**src/rtl/serial_subtractor.sv**
```systemverilog
// serial_subtractor: bit-serial LSB-first W-bit a - b - bin with start/busy/done handshake.
// Define SERIAL_SUB_FLAGS_EN to add registered zero/neg result flags.
module serial_subtractor #(
    parameter int W = 8
) (
    input  logic         clk,
    input  logic         rst,
    input  logic         start,
    input  logic [W-1:0] a,
    input  logic [W-1:0] b,
    input  logic         bin,
    output logic         busy,
    output logic         done,
    output logic [W-1:0] diff,
    output logic         bout,
    output logic         ovf
`ifdef SERIAL_SUB_FLAGS_EN
    ,
    output logic         zero,
    output logic         neg
`endif
);
    localparam int CW = $clog2(W);
    typedef enum logic [1:0] {IDLE, SHIFT, DONE} state_t;
    state_t         st;
    logic [CW-1:0]  cnt;
    logic           br;
    logic [W-1:0]   sa, sb, sr;
    logic           di, bn;
    logic [W-1:0]   nr;
    always_comb begin
        di = sa[0] ^ sb[0] ^ br;
        bn = (~sa[0] & sb[0]) | (~(sa[0] ^ sb[0]) & br);
        nr = {di, sr[W-1:1]};
    end
    // DONE behaves like IDLE for start acceptance, giving back-to-back ops with no gap
    always_ff @(posedge clk or posedge rst) begin
        if (rst) begin
            st   <= IDLE;
            cnt  <= '0;
            br   <= 1'b0;
            sa   <= '0;
            sb   <= '0;
            sr   <= '0;
            busy <= 1'b0;
            done <= 1'b0;
            diff <= '0;
            bout <= 1'b0;
            ovf  <= 1'b0;
`ifdef SERIAL_SUB_FLAGS_EN
            zero <= 1'b0;
            neg  <= 1'b0;
`endif
        end else if (st == SHIFT) begin
            sr <= nr;
            sa <= sa >> 1;
            sb <= sb >> 1;
            br <= bn;
            if (cnt == CW'(W - 1)) begin
                st   <= DONE;
                busy <= 1'b0;
                done <= 1'b1;
                diff <= nr;
                bout <= bn;
                ovf  <= br ^ bn;
`ifdef SERIAL_SUB_FLAGS_EN
                zero <= (nr == '0);
                neg  <= di;
`endif
            end else begin
                cnt <= cnt + 1'b1;
            end
        end else if (start) begin
            st   <= SHIFT;
            sa   <= a;
            sb   <= b;
            br   <= bin;
            cnt  <= '0;
            sr   <= '0;
            busy <= 1'b1;
            done <= 1'b0;
        end else begin
            st   <= IDLE;
            done <= 1'b0;
        end
    end
endmodule

```
**config.mk**
```make
export PLATFORM = ihp-sg13g2
export DESIGN_NAME = serial_subtractor
export DESIGN_NICKNAME = d
export VERILOG_FILES = /design/src/rtl/serial_subtractor.sv
export SDC_FILE = /design/constraint.sdc
export NUM_CORES = 1
export LEC_CHECK = 0
export ABC_AREA = 1
export ABC_CLOCK_PERIOD_IN_PS = 3200
export BUFFER_PORTS_ARGS = -buffer_cell sg13g2_buf_2
export CAP_MARGIN = 20
export CORE_AREA = 18 18 93 96
export DETAILED_ROUTE_END_ITERATION = 8
export DIE_AREA = 0 0 111 114
export PLACE_DENSITY = 0.89
export SKIP_LAST_GASP = 1
export SLEW_MARGIN = 25
export SYNTH_ARGS = -nofsm -noshare
export SYNTH_HDL_FRONTEND = slang
export SYNTH_SLANG_ARGS = --single-unit
```
**constraint.sdc**
```tcl
create_clock -name clk -period 3.2 [get_ports clk]
set_input_delay 0.64 -clock clk [delete_from_list [all_inputs] [get_ports clk]]
set_output_delay 0.64 -clock clk [all_outputs]
set_load 0.02 [all_outputs]
```
**ihp-sg13g2_excerpts/config.mk**
```make
# From ihp-sg13g2/config.mk (excerpt)
# A value set with ?= is a default, which the design's own settings replace.
export DONT_USE_CELLS += \
sg13g2_lgcp_1 \
sg13g2_sighold \
sg13g2_slgcp_1 \
sg13g2_dfrbp_2
export IO_PLACER_V ?= Metal2
export IO_PLACER_H ?= Metal3
export MIN_ROUTING_LAYER    ?= Metal2
export MAX_ROUTING_LAYER    ?= Metal5
```
**ihp-sg13g2_excerpts/tech.lef**
```lef
# From ihp-sg13g2/lef/sg13g2_tech.lef (excerpt)
LAYER Metal1
  TYPE ROUTING ;
  DIRECTION HORIZONTAL ;
  PITCH 0.42 ;
  WIDTH 0.16 ;
END Metal1
LAYER Metal2
  TYPE ROUTING ;
  DIRECTION VERTICAL ;
  PITCH 0.48 ;
  WIDTH 0.20 ;
END Metal2
LAYER Metal3
  TYPE ROUTING ;
  DIRECTION HORIZONTAL ;
  PITCH 0.42 ;
  WIDTH 0.20 ;
END Metal3
LAYER Metal4
  TYPE ROUTING ;
  DIRECTION VERTICAL ;
  PITCH 0.48 ;
  WIDTH 0.20 ;
END Metal4
LAYER Metal5
  TYPE ROUTING ;
  DIRECTION HORIZONTAL ;
  PITCH 0.42 ;
  WIDTH 0.20 ;
END Metal5
# From ihp-sg13g2/lef/sg13g2_stdcell.lef (excerpt)
SITE CoreSite
  CLASS CORE ;
  SIZE 0.48 BY 3.78 ;
END CoreSite
```
**ihp-sg13g2_excerpts/setRC.tcl**
```tcl
# From ihp-sg13g2/setRC.tcl (excerpt)
# Resistance in kohm and capacitance in pF, per um of wire. Final timing uses extracted values instead.
set_layer_rc -layer Metal2 -resistance 2.53519E-03 -capacitance 1.69121E-04
set_layer_rc -layer Metal3 -resistance 1.54329E-03 -capacitance 1.82832E-04
set_layer_rc -layer Metal4 -resistance 6.31424E-04 -capacitance 1.66454E-04
set_layer_rc -layer Metal5 -resistance 6.84051E-04 -capacitance 8.57431E-05
set_wire_rc -signal -resistance 2.07259E-03 -capacitance 1.73072E-04
set_wire_rc -clock -resistance 2.48603E-03 -capacitance 1.44812E-04
```
**ihp-sg13g2_excerpts/cells.lib**
```liberty
/* Excerpt of the cell library that the flow read, with its values unchanged. Cells: for some kinds
   of gate, the type with the most total area after synthesis of the first run. Some cells of the
   worst setup path after synthesis of the first run are included. Delay tables are given for some
   arcs of that path, cut to the rows and columns near its slews and loads. Other cells, attributes
   and tables are omitted. */
/* ihp-sg13g2/lib/sg13g2_stdcell_typ_1p20V_25C.lib */
library (sg13g2_stdcell_typ_1p20V_25C) {
  delay_model : table_lookup;
  capacitive_load_unit (1,pf);
  leakage_power_unit : "1pW";
  time_unit : "1ns";
  voltage_unit : "1V";
  input_threshold_pct_fall : 50;
  input_threshold_pct_rise : 50;
  nom_temperature : 25;
  nom_voltage : 1.2;
  output_threshold_pct_fall : 50;
  output_threshold_pct_rise : 50;
  slew_lower_threshold_pct_fall : 20;
  slew_lower_threshold_pct_rise : 20;
  slew_upper_threshold_pct_fall : 80;
  slew_upper_threshold_pct_rise : 80;
  operating_conditions (sg13g2_stdcell_typ_1p20V_25C) {
    process : 1;
    temperature : 25;
    voltage : 1.2;
  }
  lu_table_template (TIMING_DELAY_7x7ds1) {
    variable_1 : input_net_transition;
    variable_2 : total_output_net_capacitance;
  }
  cell (sg13g2_buf_1) {
    area : 7.2576;
    pin (X) {
      direction : "output";
      function : "A";
      timing () {
        related_pin : "A";
        timing_sense : positive_unate;
        timing_type : combinational;
        cell_rise (TIMING_DELAY_7x7ds1) {
          index_1 ("0.0186, 0.0966, 0.174");
          index_2 ("0.0234, 0.039, 0.0648");
          values ( \
            "0.115315, 0.158891, 0.230819", \
            "0.149228, 0.192875, 0.26469", \
            "0.170779, 0.214343, 0.286279" \
          );
        }
      }
    }
    pin (A) {
      direction : "input";
      capacitance : 0.00226339;
      rise_capacitance : 0.00229273;
      fall_capacitance : 0.00223405;
    }
  }
  cell (sg13g2_buf_8) {
    area : 23.5872;
    cell_leakage_power : 692.69;
    pin (X) {
      direction : "output";
      function : "A";
    }
    pin (A) {
      direction : "input";
      capacitance : 0.00856578;
      rise_capacitance : 0.00870885;
      fall_capacitance : 0.00842272;
    }
  }
  cell (sg13g2_dfrbpq_1) {
    area : 48.9888;
    cell_leakage_power : 510.516;
    pin (Q) {
      direction : "output";
      function : "IQ";
    }
    pin (CLK) {
      direction : "input";
      capacitance : 0.00276968;
      rise_capacitance : 0.00296935;
      fall_capacitance : 0.00253673;
    }
    pin (D) {
      direction : "input";
      capacitance : 0.00141962;
      rise_capacitance : 0.00140953;
      fall_capacitance : 0.00142972;
    }
    pin (RESET_B) {
      direction : "input";
      capacitance : 0.00508666;
      rise_capacitance : 0.00509659;
      fall_capacitance : 0.00507838;
    }
    ff (IQ,IQN) {
      clear : "RESET_B'";
      clocked_on : "CLK";
      next_state : "D";
    }
  }
  cell (sg13g2_nand2_1) {
    area : 7.2576;
    cell_leakage_power : 81.2456;
    pin (Y) {
      direction : "output";
      function : "!(A*B)";
      timing () {
        related_pin : "A";
        timing_sense : negative_unate;
        timing_type : combinational;
        cell_fall (TIMING_DELAY_7x7ds1) {
          index_1 ("0.0186, 0.0966, 0.174");
          index_2 ("0.001, 0.0234");
          values ( \
            "0.0301493, 0.124142", \
            "0.0529312, 0.165599", \
            "0.0657727, 0.201198" \
          );
        }
      }
    }
    pin (A) {
      direction : "input";
      capacitance : 0.00288593;
      rise_capacitance : 0.00292764;
      fall_capacitance : 0.00284422;
    }
    pin (B) {
      direction : "input";
      capacitance : 0.00297812;
      rise_capacitance : 0.00309603;
      fall_capacitance : 0.0028602;
    }
  }
  cell (sg13g2_nand3_1) {
    area : 9.072;
    pin (Y) {
      direction : "output";
      function : "!(A*B*C)";
      timing () {
        related_pin : "B";
        timing_sense : negative_unate;
        timing_type : combinational;
        cell_rise (TIMING_DELAY_7x7ds1) {
          index_1 ("0.0186, 0.0966, 0.174");
          index_2 ("0.001, 0.0234, 0.039");
          values ( \
            "0.0295372, 0.0930953, 0.136422", \
            "0.057047, 0.136423, 0.18092", \
            "0.0721303, 0.171405, 0.220565" \
          );
        }
      }
    }
    pin (A) {
      direction : "input";
      capacitance : 0.00287977;
      rise_capacitance : 0.00291574;
      fall_capacitance : 0.0028438;
    }
    pin (B) {
      direction : "input";
      capacitance : 0.00300949;
      rise_capacitance : 0.00311491;
      fall_capacitance : 0.00290407;
    }
    pin (C) {
      direction : "input";
      capacitance : 0.00297917;
      rise_capacitance : 0.00310025;
      fall_capacitance : 0.00285809;
    }
  }
  cell (sg13g2_nor2_2) {
    area : 10.8864;
    pin (Y) {
      direction : "output";
      function : "!(A+B)";
      timing () {
        related_pin : "A";
        timing_sense : negative_unate;
        timing_type : combinational;
        cell_rise (TIMING_DELAY_7x7ds1) {
          index_1 ("0.0186, 0.0966");
          index_2 ("0.001, 0.0234");
          values ( \
            "0.0393946, 0.106203", \
            "0.0627281, 0.136898" \
          );
        }
      }
    }
    pin (A) {
      direction : "input";
      capacitance : 0.00580332;
      rise_capacitance : 0.0057576;
      fall_capacitance : 0.00584904;
    }
    pin (B) {
      direction : "input";
      capacitance : 0.00560432;
      rise_capacitance : 0.00575112;
      fall_capacitance : 0.00545751;
    }
  }
  cell (sg13g2_o21ai_1) {
    area : 9.072;
    cell_leakage_power : 126.64;
    pin (Y) {
      direction : "output";
      function : "!((A1+A2)*B1)";
    }
    pin (A1) {
      direction : "input";
      capacitance : 0.00337155;
      rise_capacitance : 0.00346418;
      fall_capacitance : 0.00327892;
    }
    pin (A2) {
      direction : "input";
      capacitance : 0.0033406;
      rise_capacitance : 0.00352754;
      fall_capacitance : 0.00315366;
    }
    pin (B1) {
      direction : "input";
      capacitance : 0.00320963;
      rise_capacitance : 0.00329962;
      fall_capacitance : 0.00311964;
    }
  }
}
```
# Cells and area after synthesis of the first run, for the excerpt's cell types
synth_cell_usage:
  columns: ["cell_type", "count", "total_area_um2"]
  rows:
  - ["dfrbpq_1", 40, 1959.6]
  - ["nand2_1", 77, 558.8]
  - ["nand3_1", 21, 190.5]
  - ["o21ai_1", 18, 163.3]
  - ["buf_8", 4, 94.3]
  - ["nor2_2", 1, 10.9]
  - ["buf_1", 1, 7.3]
  - ["other types (12)", 27, 214.1]
  - ["total", 189, 3198.8]

# Slew, load and delay along the worst setup path after synthesis of the first run
# OpenSTA, ideal clock, no wires.
synth_launch:
  kind: "in2reg"
  port_arrival_ns: 0.6400
synth_arcs:
  columns: ["cell_type", "pins", "edges", "input_slew_ns", "output_load_pF", "cell_delay_ns", "out_arrival_ns"]
  rows:
  - ["nor2_2", "A -> Y", "fall -> rise", 0.0000, 0.0197, 0.0880, 0.7280]
  - ["buf_1", "A -> X", "rise -> rise", 0.1010, 0.0293, 0.1669, 0.8950]
  - ["nand2_1", "A -> Y", "rise -> fall", 0.1277, 0.0029, 0.0684, 0.9634]
  - ["nand3_1", "B -> Y", "fall -> rise", 0.0490, 0.0014, 0.0415, 1.0049]
synth_capture:
  arrival_time_ns: 1.0049
  required_ns: 3.0811
  slack_ns: 2.0762

==> metrics.csv, run 1 <==
stage,metric,value,unit
critical_path,CP Launch Type,input port,
worst_hold_path,Hold Crit Start,diff[2]$_DFFE_PP0P_,
final_layout,share of layout cells above drive strength 1,18.6,%
logic_synthesis,syn_area_per_cell,16.9,sq um
die,row count,20,
logic_synthesis,"Distinct cells, synth",19,
final_layout,fin cells,237,
final_layout,Antenna Diode Count,0,
placed_design,Placed Area,3470,sq um
critical_path,CP Data Arrival Time,1350,ps
power_and_ir_drop,register share of total power,62.4,%
clock_network,"Clk Latency, worst-skew pair",220,ps
clock_network,TritonCTS Buffers,9,
routing,Starting DRT DRC Count,93,
clock_network,Setup Buffers After CTS,0,
sta,Slew Limit Fails,0,
final_layout,Layout area overhead,12.5,%
worst_hold_path,worst min-delay path class,reg -> reg,
run_status,outcome,completed,
clock_network,clock tree buffer depth,2,
power_and_ir_drop,Pwr per Cell Area,464,nW/um^2
sta,RSZ-0062 raised after global routing,false,
clock_network,CTS sink cnt,40,
global_routing,vias in the first global route,1384,
placed_design,GPL Wtd Cong,0.472,
sta,minimum clock period,1250,ps
critical_path,Crit Path Category,in -> reg,
logic_synthesis,Synth Register Bits,40,
power_and_ir_drop,Pleak,144,nW
die,Die X,111,microns
global_routing,grt ovf,0,
routing,residual DRC count,0,
power_and_ir_drop,Max VDD drop,0.00250,V
logic_synthesis,Post-Syn Nets,209,
placed_design,PortBufs,31,
sta,max-fanout violation count,0,
flow_run,maxcap violations,0,
final_layout,most frequent cells in the layout,"nand2_1 (77), dfrbpq_1 (40), buf_2 (31)",
sta,Fin Clk Skew,2.75,ps
logic_synthesis,register area share after synthesis,61.3,%
final_layout,"commonest non-fill, non-tap cell in the layout",nand2_1,
placed_design,pre-CTS setup slack,1720,ps
die,core area,5620,sq um
sta,max_slew headroom,91.3,%
routing,antenna-violating nets left,0,
critical_path,CP Max Fanout,7,
global_routing,antenna violations before repair,0,
critical_path,reg2reg start,st[0]$_DFFE_PP0P_,
global_routing,first-pass GRT wire length,8.30,mm
sta,final setup fails,0,
power_and_ir_drop,Internal Power,0.00123,W
critical_path,flop-to-flop setup slack,2070,ps
die,initial cell density of the core,56.9,%
clock_network,CTS root buffer,buf_4,
sta,Final TNS setup,0,ps
routing,Via Count,1359,
placed_design,HPWL after DPL,3.88,mm
clock_network,CTS tree,built,
sta,max frequency,0.802,GHz
placed_design,Placed Cells,228,
sta,Final period util,39.0,%
critical_path,Worst Setup SP,start,
sta,Fin. Hold Viols,0,
global_routing,largest net degree at the start of global routing,9,
die,DIE HEIGHT,114,microns
final_layout,final instance area,3600,sq um
die,DIE AREA,12700,sq um
routing,DR vias/cell,5.73,
die,io pins,32,
logic_synthesis,Syn Inst Count,189,
power_and_ir_drop,sw power,0.000437,W
sta,slew at the pin with the worst max-slew slack,218,ps
logic_synthesis,Mapped Area,3200,sq um
clock_network,htree depth,3,
critical_path,Worst setup EP type,register,
sta,worst setup margin,1950,ps
die,tap cells,0,
power_and_ir_drop,switching share of total power,26.2,%
clock_network,cts hold-fix bufs,0,
power_and_ir_drop,total power,0.00167,W
clock_network,CTS resizes,0,
critical_path,Required @ worst endpoint,3300,ps
routing,DRT Wirelength,5.12,mm
routing,average wire per standard cell,21.6,microns
logic_synthesis,"Warnings, synthesis",1,
global_routing,Total Routing Usage GR,6.17,%
clock_network,clk slew on worst S/H paths,40,ps
power_and_ir_drop,share of power burned in combinational logic,25.2,%
final_layout,Final nets,259,
power_and_ir_drop,Clk pwr share,12.4,%
routing,first drt pass iteration count,4,
-- kinds of logic after synthesis --
logic type	synth area share, %
AND/OR/NAND/NOR	26.0
flip-flops	61.3
AO/OA/AOI/OAI	5.79
buffers and inverters	6.01
XOR/XNOR	0.908
-- path summary, 6_finish.rpt --
| kind | to | cells past startpoint |
|---|---|---|
| min | diff[2]$_DFFE_PP0P_ | 2 |
| max | sa[2]$_DFFE_PP0P_ | 7 |
| min in group asynchronous | sr[4]$_DFFE_PP0P_ | 2 |
| max reg2reg | sa[6]$_DFFE_PP0P_ | 6 |
| max in group asynchronous | sr[2]$_DFFE_PP0P_ | 4 |
| min reg2reg | diff[2]$_DFFE_PP0P_ | 2 |
-- sequential cells by signal, summed over array words and instances (netlist names) --
register and flops:
diff 8, sa 8, sb 8, sr 7
cnt 3, bout 1, br 1, busy 1
done 1, ovf 1, st 1
-- per-stage QoR --
step	hold slack (ps)	utilization [%]
floorplan	267	-
global placement	276	61.7
detailed placement	282	61.7
CTS	294	64.0
global route	307	64.0
finish	289	64.0
-- worst max-delay path: stages --
cell	delay (ps)
buf_2	60
nand2_1	130
inv_2	80
buf_1	130
buf_1	170
nand2_1	90
nand3_1	50
-- routing by layer --
metal,wire length [microns],track usage (%),up-vias
Metal1,-,-,730
Metal2,2950,17.9,588
Metal3,2010,8.25,41
Metal4,167,0,0
Metal5,0,0,-
-- final cells by class --
class                   instances  area [sq um]
fillers                       299          2020
flip-flops and latches         40          1960
multi-input cells             129          1050
repair buffers                 46           390
clock buffers                   9           131
inverters                      13          72.6
-- power by group through the flow --
stage	registers, W	clock network [W]	logic (W)
floorplan	0.00107	0	0.000302
global placement	0.00105	0	0.000405
detailed placement	0.00105	0	0.000418
CTS	0.00104	0.000210	0.000427
global route	0.00106	0.000230	0.000480
finish	0.00104	0.000207	0.000421
-- synth_stat cells (all sizes together) --
| library cell | number | area (sq um) |
|---|---|---|
| nor2b | 3 | 30.8 |
| xor2 | 1 | 14.5 |
| nand2 | 78 | 570 |
| dfrbpq | 40 | 1960 |
| nand2b | 1 | 9.07 |
| inv | 13 | 72.6 |
| nor2 | 4 | 32.7 |
| a21oi | 1 | 9.07 |
| o21ai | 18 | 163 |
| buf | 7 | 120 |
| nand3 | 21 | 191 |
| a21o | 1 | 12.7 |
| xnor2 | 1 | 14.5 |
Power figures use the tool's default switching activity.
==> run 2: changes to the inputs <==
--- a/config.mk
+++ b/config.mk
@@ -6,13 +6,13 @@
 export NUM_CORES = 1
 export LEC_CHECK = 0
 export ABC_AREA = 1
-export ABC_CLOCK_PERIOD_IN_PS = 3200
+export ABC_CLOCK_PERIOD_IN_PS = 1300
 export BUFFER_PORTS_ARGS = -buffer_cell sg13g2_buf_2
 export CAP_MARGIN = 20
-export CORE_AREA = 18 18 93 96
+export CORE_AREA = 18 18 96 99
 export DETAILED_ROUTE_END_ITERATION = 8
-export DIE_AREA = 0 0 111 114
-export PLACE_DENSITY = 0.89
+export DIE_AREA = 0 0 114 117
+export PLACE_DENSITY = 0.83
 export SKIP_LAST_GASP = 1
 export SLEW_MARGIN = 25
 export SYNTH_ARGS = -nofsm -noshare
==> constraint.sdc (replaced) <==
create_clock -name clk -period 1.3 [get_ports clk]
set_input_delay 0.26 -clock clk [delete_from_list [all_inputs] [get_ports clk]]
set_output_delay 0.26 -clock clk [all_outputs]
set_load 0.02 [all_outputs]
==> run 2 against run 1 <==
Effect of this change:
- cell count rose by 1.3%
- clock power increased by 150%
- routed wire length shrank 2.3%
- cell area grew 1.1%
- via count shrank 1.6%
- sequential share of layout area fell by 0.60 points
- global-route usage shrank 0.51 points
- die area is 5.4% higher
- non-clock buffer count is 3 higher
- worst hold slack lost 83 ps
==> metrics.csv, run 2 (same netlist as run 1, synthesis figures left out) <==
stage,metric,value,unit,change
run_status,outcome,completed,,
final_layout,Antenna Diode Count,0,,unchanged
clock_network,Setup Buffers After CTS,0,,unchanged
clock_network,cts hold-fix bufs,0,,unchanged
clock_network,CTS sink cnt,40,,unchanged
sta,Final TNS setup,0,ps,unchanged
sta,Fin. Hold Viols,0,,unchanged
critical_path,Crit Path Category,reg -> reg,,
critical_path,CP Max Fanout,8,,+1
sta,max frequency,1.01,GHz,
final_layout,most frequent cells in the layout,"nand2_1 (77), dfrbpq_1 (40), buf_2 (32)",,
placed_design,PortBufs,31,,unchanged
placed_design,Placed Cells,231,,+1.3%
power_and_ir_drop,Pleak,178,nW,+24%
clock_network,TritonCTS Buffers,9,,unchanged
final_layout,Layout area overhead,13.8,%,
sta,max_slew headroom,91.2,%,-0.15 points
routing,average wire per standard cell,20.8,microns,-3.5%
sta,RSZ-0062 raised after global routing,false,,
global_routing,antenna violations before repair,0,,unchanged
clock_network,clk slew on worst S/H paths,40,ps,about the same
clock_network,"Clk Latency, worst-skew pair",220,ps,about the same
routing,DRT Wirelength,5.00,mm,-2.3%
critical_path,Worst setup EP type,register,,
global_routing,vias in the first global route,1379,,-0.36%
critical_path,"slowest stage delay, CP",230,ps,+60 ps
placed_design,GPL Wtd Cong,0.488,,+3.4%
critical_path,CP Data Arrival Time,1080,ps,-270 ps
final_layout,"commonest non-fill, non-tap cell in the layout",nand2_1,,
die,row count,21,,+5.0%
die,io pins,32,,unchanged
sta,Fin Clk Skew,3.19,ps,+0.442 ps
global_routing,first-pass GRT wire length,8.10,mm,-2.4%
flow_run,maxcap violations,0,,unchanged
die,DIE AREA,13300,sq um,+5.4%
sta,slew at the pin with the worst max-slew slack,221,ps,+3.89 ps
final_layout,fin cells,240,,+1.3%
final_layout,final core occ,59.0,%,-5.0 points
clock_network,CTS resizes,0,,unchanged
sta,max-fanout violation count,0,,unchanged
sta,Final period util,75.9,%,
placed_design,HPWL after DPL,3.91,mm,+0.58%
sta,Slew Limit Fails,0,,unchanged
global_routing,grt ovf,0,,unchanged
power_and_ir_drop,Max VDD drop,0.0171,V,+580%
critical_path,CP Launch Type,register,,
die,core area,6170,sq um,+9.7%
clock_network,clock tree buffer depth,2,,unchanged
global_routing,Total Routing Usage GR,5.65,%,-0.51 points
critical_path,Required @ worst endpoint,1390,ps,-1910 ps
routing,WL Metal2,2.61,mm,-12%
critical_path,WP buf/inv,1,,-3
critical_path,Crit-path slowest cell,dfrbpq_1,,
routing,antenna-violating nets left,0,,unchanged
clock_network,htree depth,3,,unchanged
routing,Via Count,1337,,-1.6%
final_layout,Final nets,262,,+1.2%
routing,routed wl Metal4,55,microns,-67%
die,DIE HEIGHT,117,microns,+2.6%
routing,Starting DRT DRC Count,64,,-31%
final_layout,# fillers,325,,+8.7%
die,Die X,114,microns,+2.7%
worst_hold_path,worst min-delay path class,in -> reg,,
power_and_ir_drop,Pwr per Cell Area,1130,nW/um^2,+140%
critical_path,"CP delay by family, top",simple AND/OR/NAND/NOR gates,,
routing,residual DRC count,0,,unchanged
final_layout,largest registers,"diff (8), sa (8), sb (8)",,
routing,DR vias/cell,5.57,,-2.8%
die,tap cells,0,,unchanged
sta,final setup fails,0,,unchanged
final_layout,share of layout cells above drive strength 1,19.2,%,+0.60 points
routing,Metal3 WL,2.34,mm,+17%
critical_path,crit-path cells,nand2_1 > nor2b_1 > nand2_2 > buf_1 > o21ai_1,,
global_routing,largest net degree at the start of global routing,9,,unchanged
routing,first drt pass iteration count,4,,unchanged
clock_network,CTS root buffer,buf_4,,
sta,minimum clock period,986,ps,
die,initial cell density of the core,51.8,%,-5.0 points
clock_network,CTS tree,built,,
-- run 2: area by class of cell --
cell class                 instances  area, sq um  area share [%]
timing repair buffer              49          430            11.8
clock buffer                       9          131            3.59
inverter                          13         72.6            1.99
multi-input combinational        129         1050            28.8
sequential                        40         1960            53.8
-- run 2: metal layers --
| metal | vias up | track usage [%] | part of all wire (%) |
|---|---|---|---|
| Metal1 | 739 | - | - |
| Metal2 | 583 | 13.9 | 52 |
| Metal3 | 15 | 9.11 | 47 |
| Metal4 | 0 | 0 | 1.1 |
| Metal5 | - | 0 | 0 |
-- run 2: final timing paths --
path / end / from / slack [ps] / cells past startpoint
setup / recovery: diff[1]$_DFFE_PP0P_ / cnt[0]$_DFFE_PP0P_ / 310 / 5
hold / removal: sa[7]$_DFFE_PP0P_ / a[7] / 210 / 3
setup reg to reg: diff[1]$_DFFE_PP0P_ / cnt[0]$_DFFE_PP0P_ / 310 / 5
hold reg to reg: diff[2]$_DFFE_PP0P_ / diff[2]$_DFFE_PP0P_ / 290 / 2
max in group asynchronous: sa[6]$_DFFE_PP0P_ / rst / 600 / 4
min in group asynchronous: cnt[1]$_DFFE_PP0P_ / rst / 350 / 2
-- run 2: stage by stage --
step           hold WS (ps)  total power (W)  instance area, sq um  setup WS, ps
4_1_cts                 198          0.00416                  3640           324
6_report                206          0.00412                  3640           314
3_5_place_dp            282          0.00364                  3510           320
5_1_grt                 190          0.00437                  3640           208
3_3_place_gp            276          0.00359                  3510           333
2_1_floorplan           267          0.00337                  3200           136
-- run 2: worst reg2reg max path, delay by kind of cell (launching register included) --
| family | cells | stage delay [ps] |
|---|---|---|
| buf+inv | 1 | 170 |
| flops | 1 | 230 |
| simple gates | 3 | 340 |
| compound gates | 1 | 110 |
-- run 2: power breakdown --
| part | internal, W | switching [W] |
|---|---|---|
| clock network | 0.000253 | 0.000256 |
| registers | 0.00238 | 0.000190 |
| logic | 0.000406 | 0.000633 |
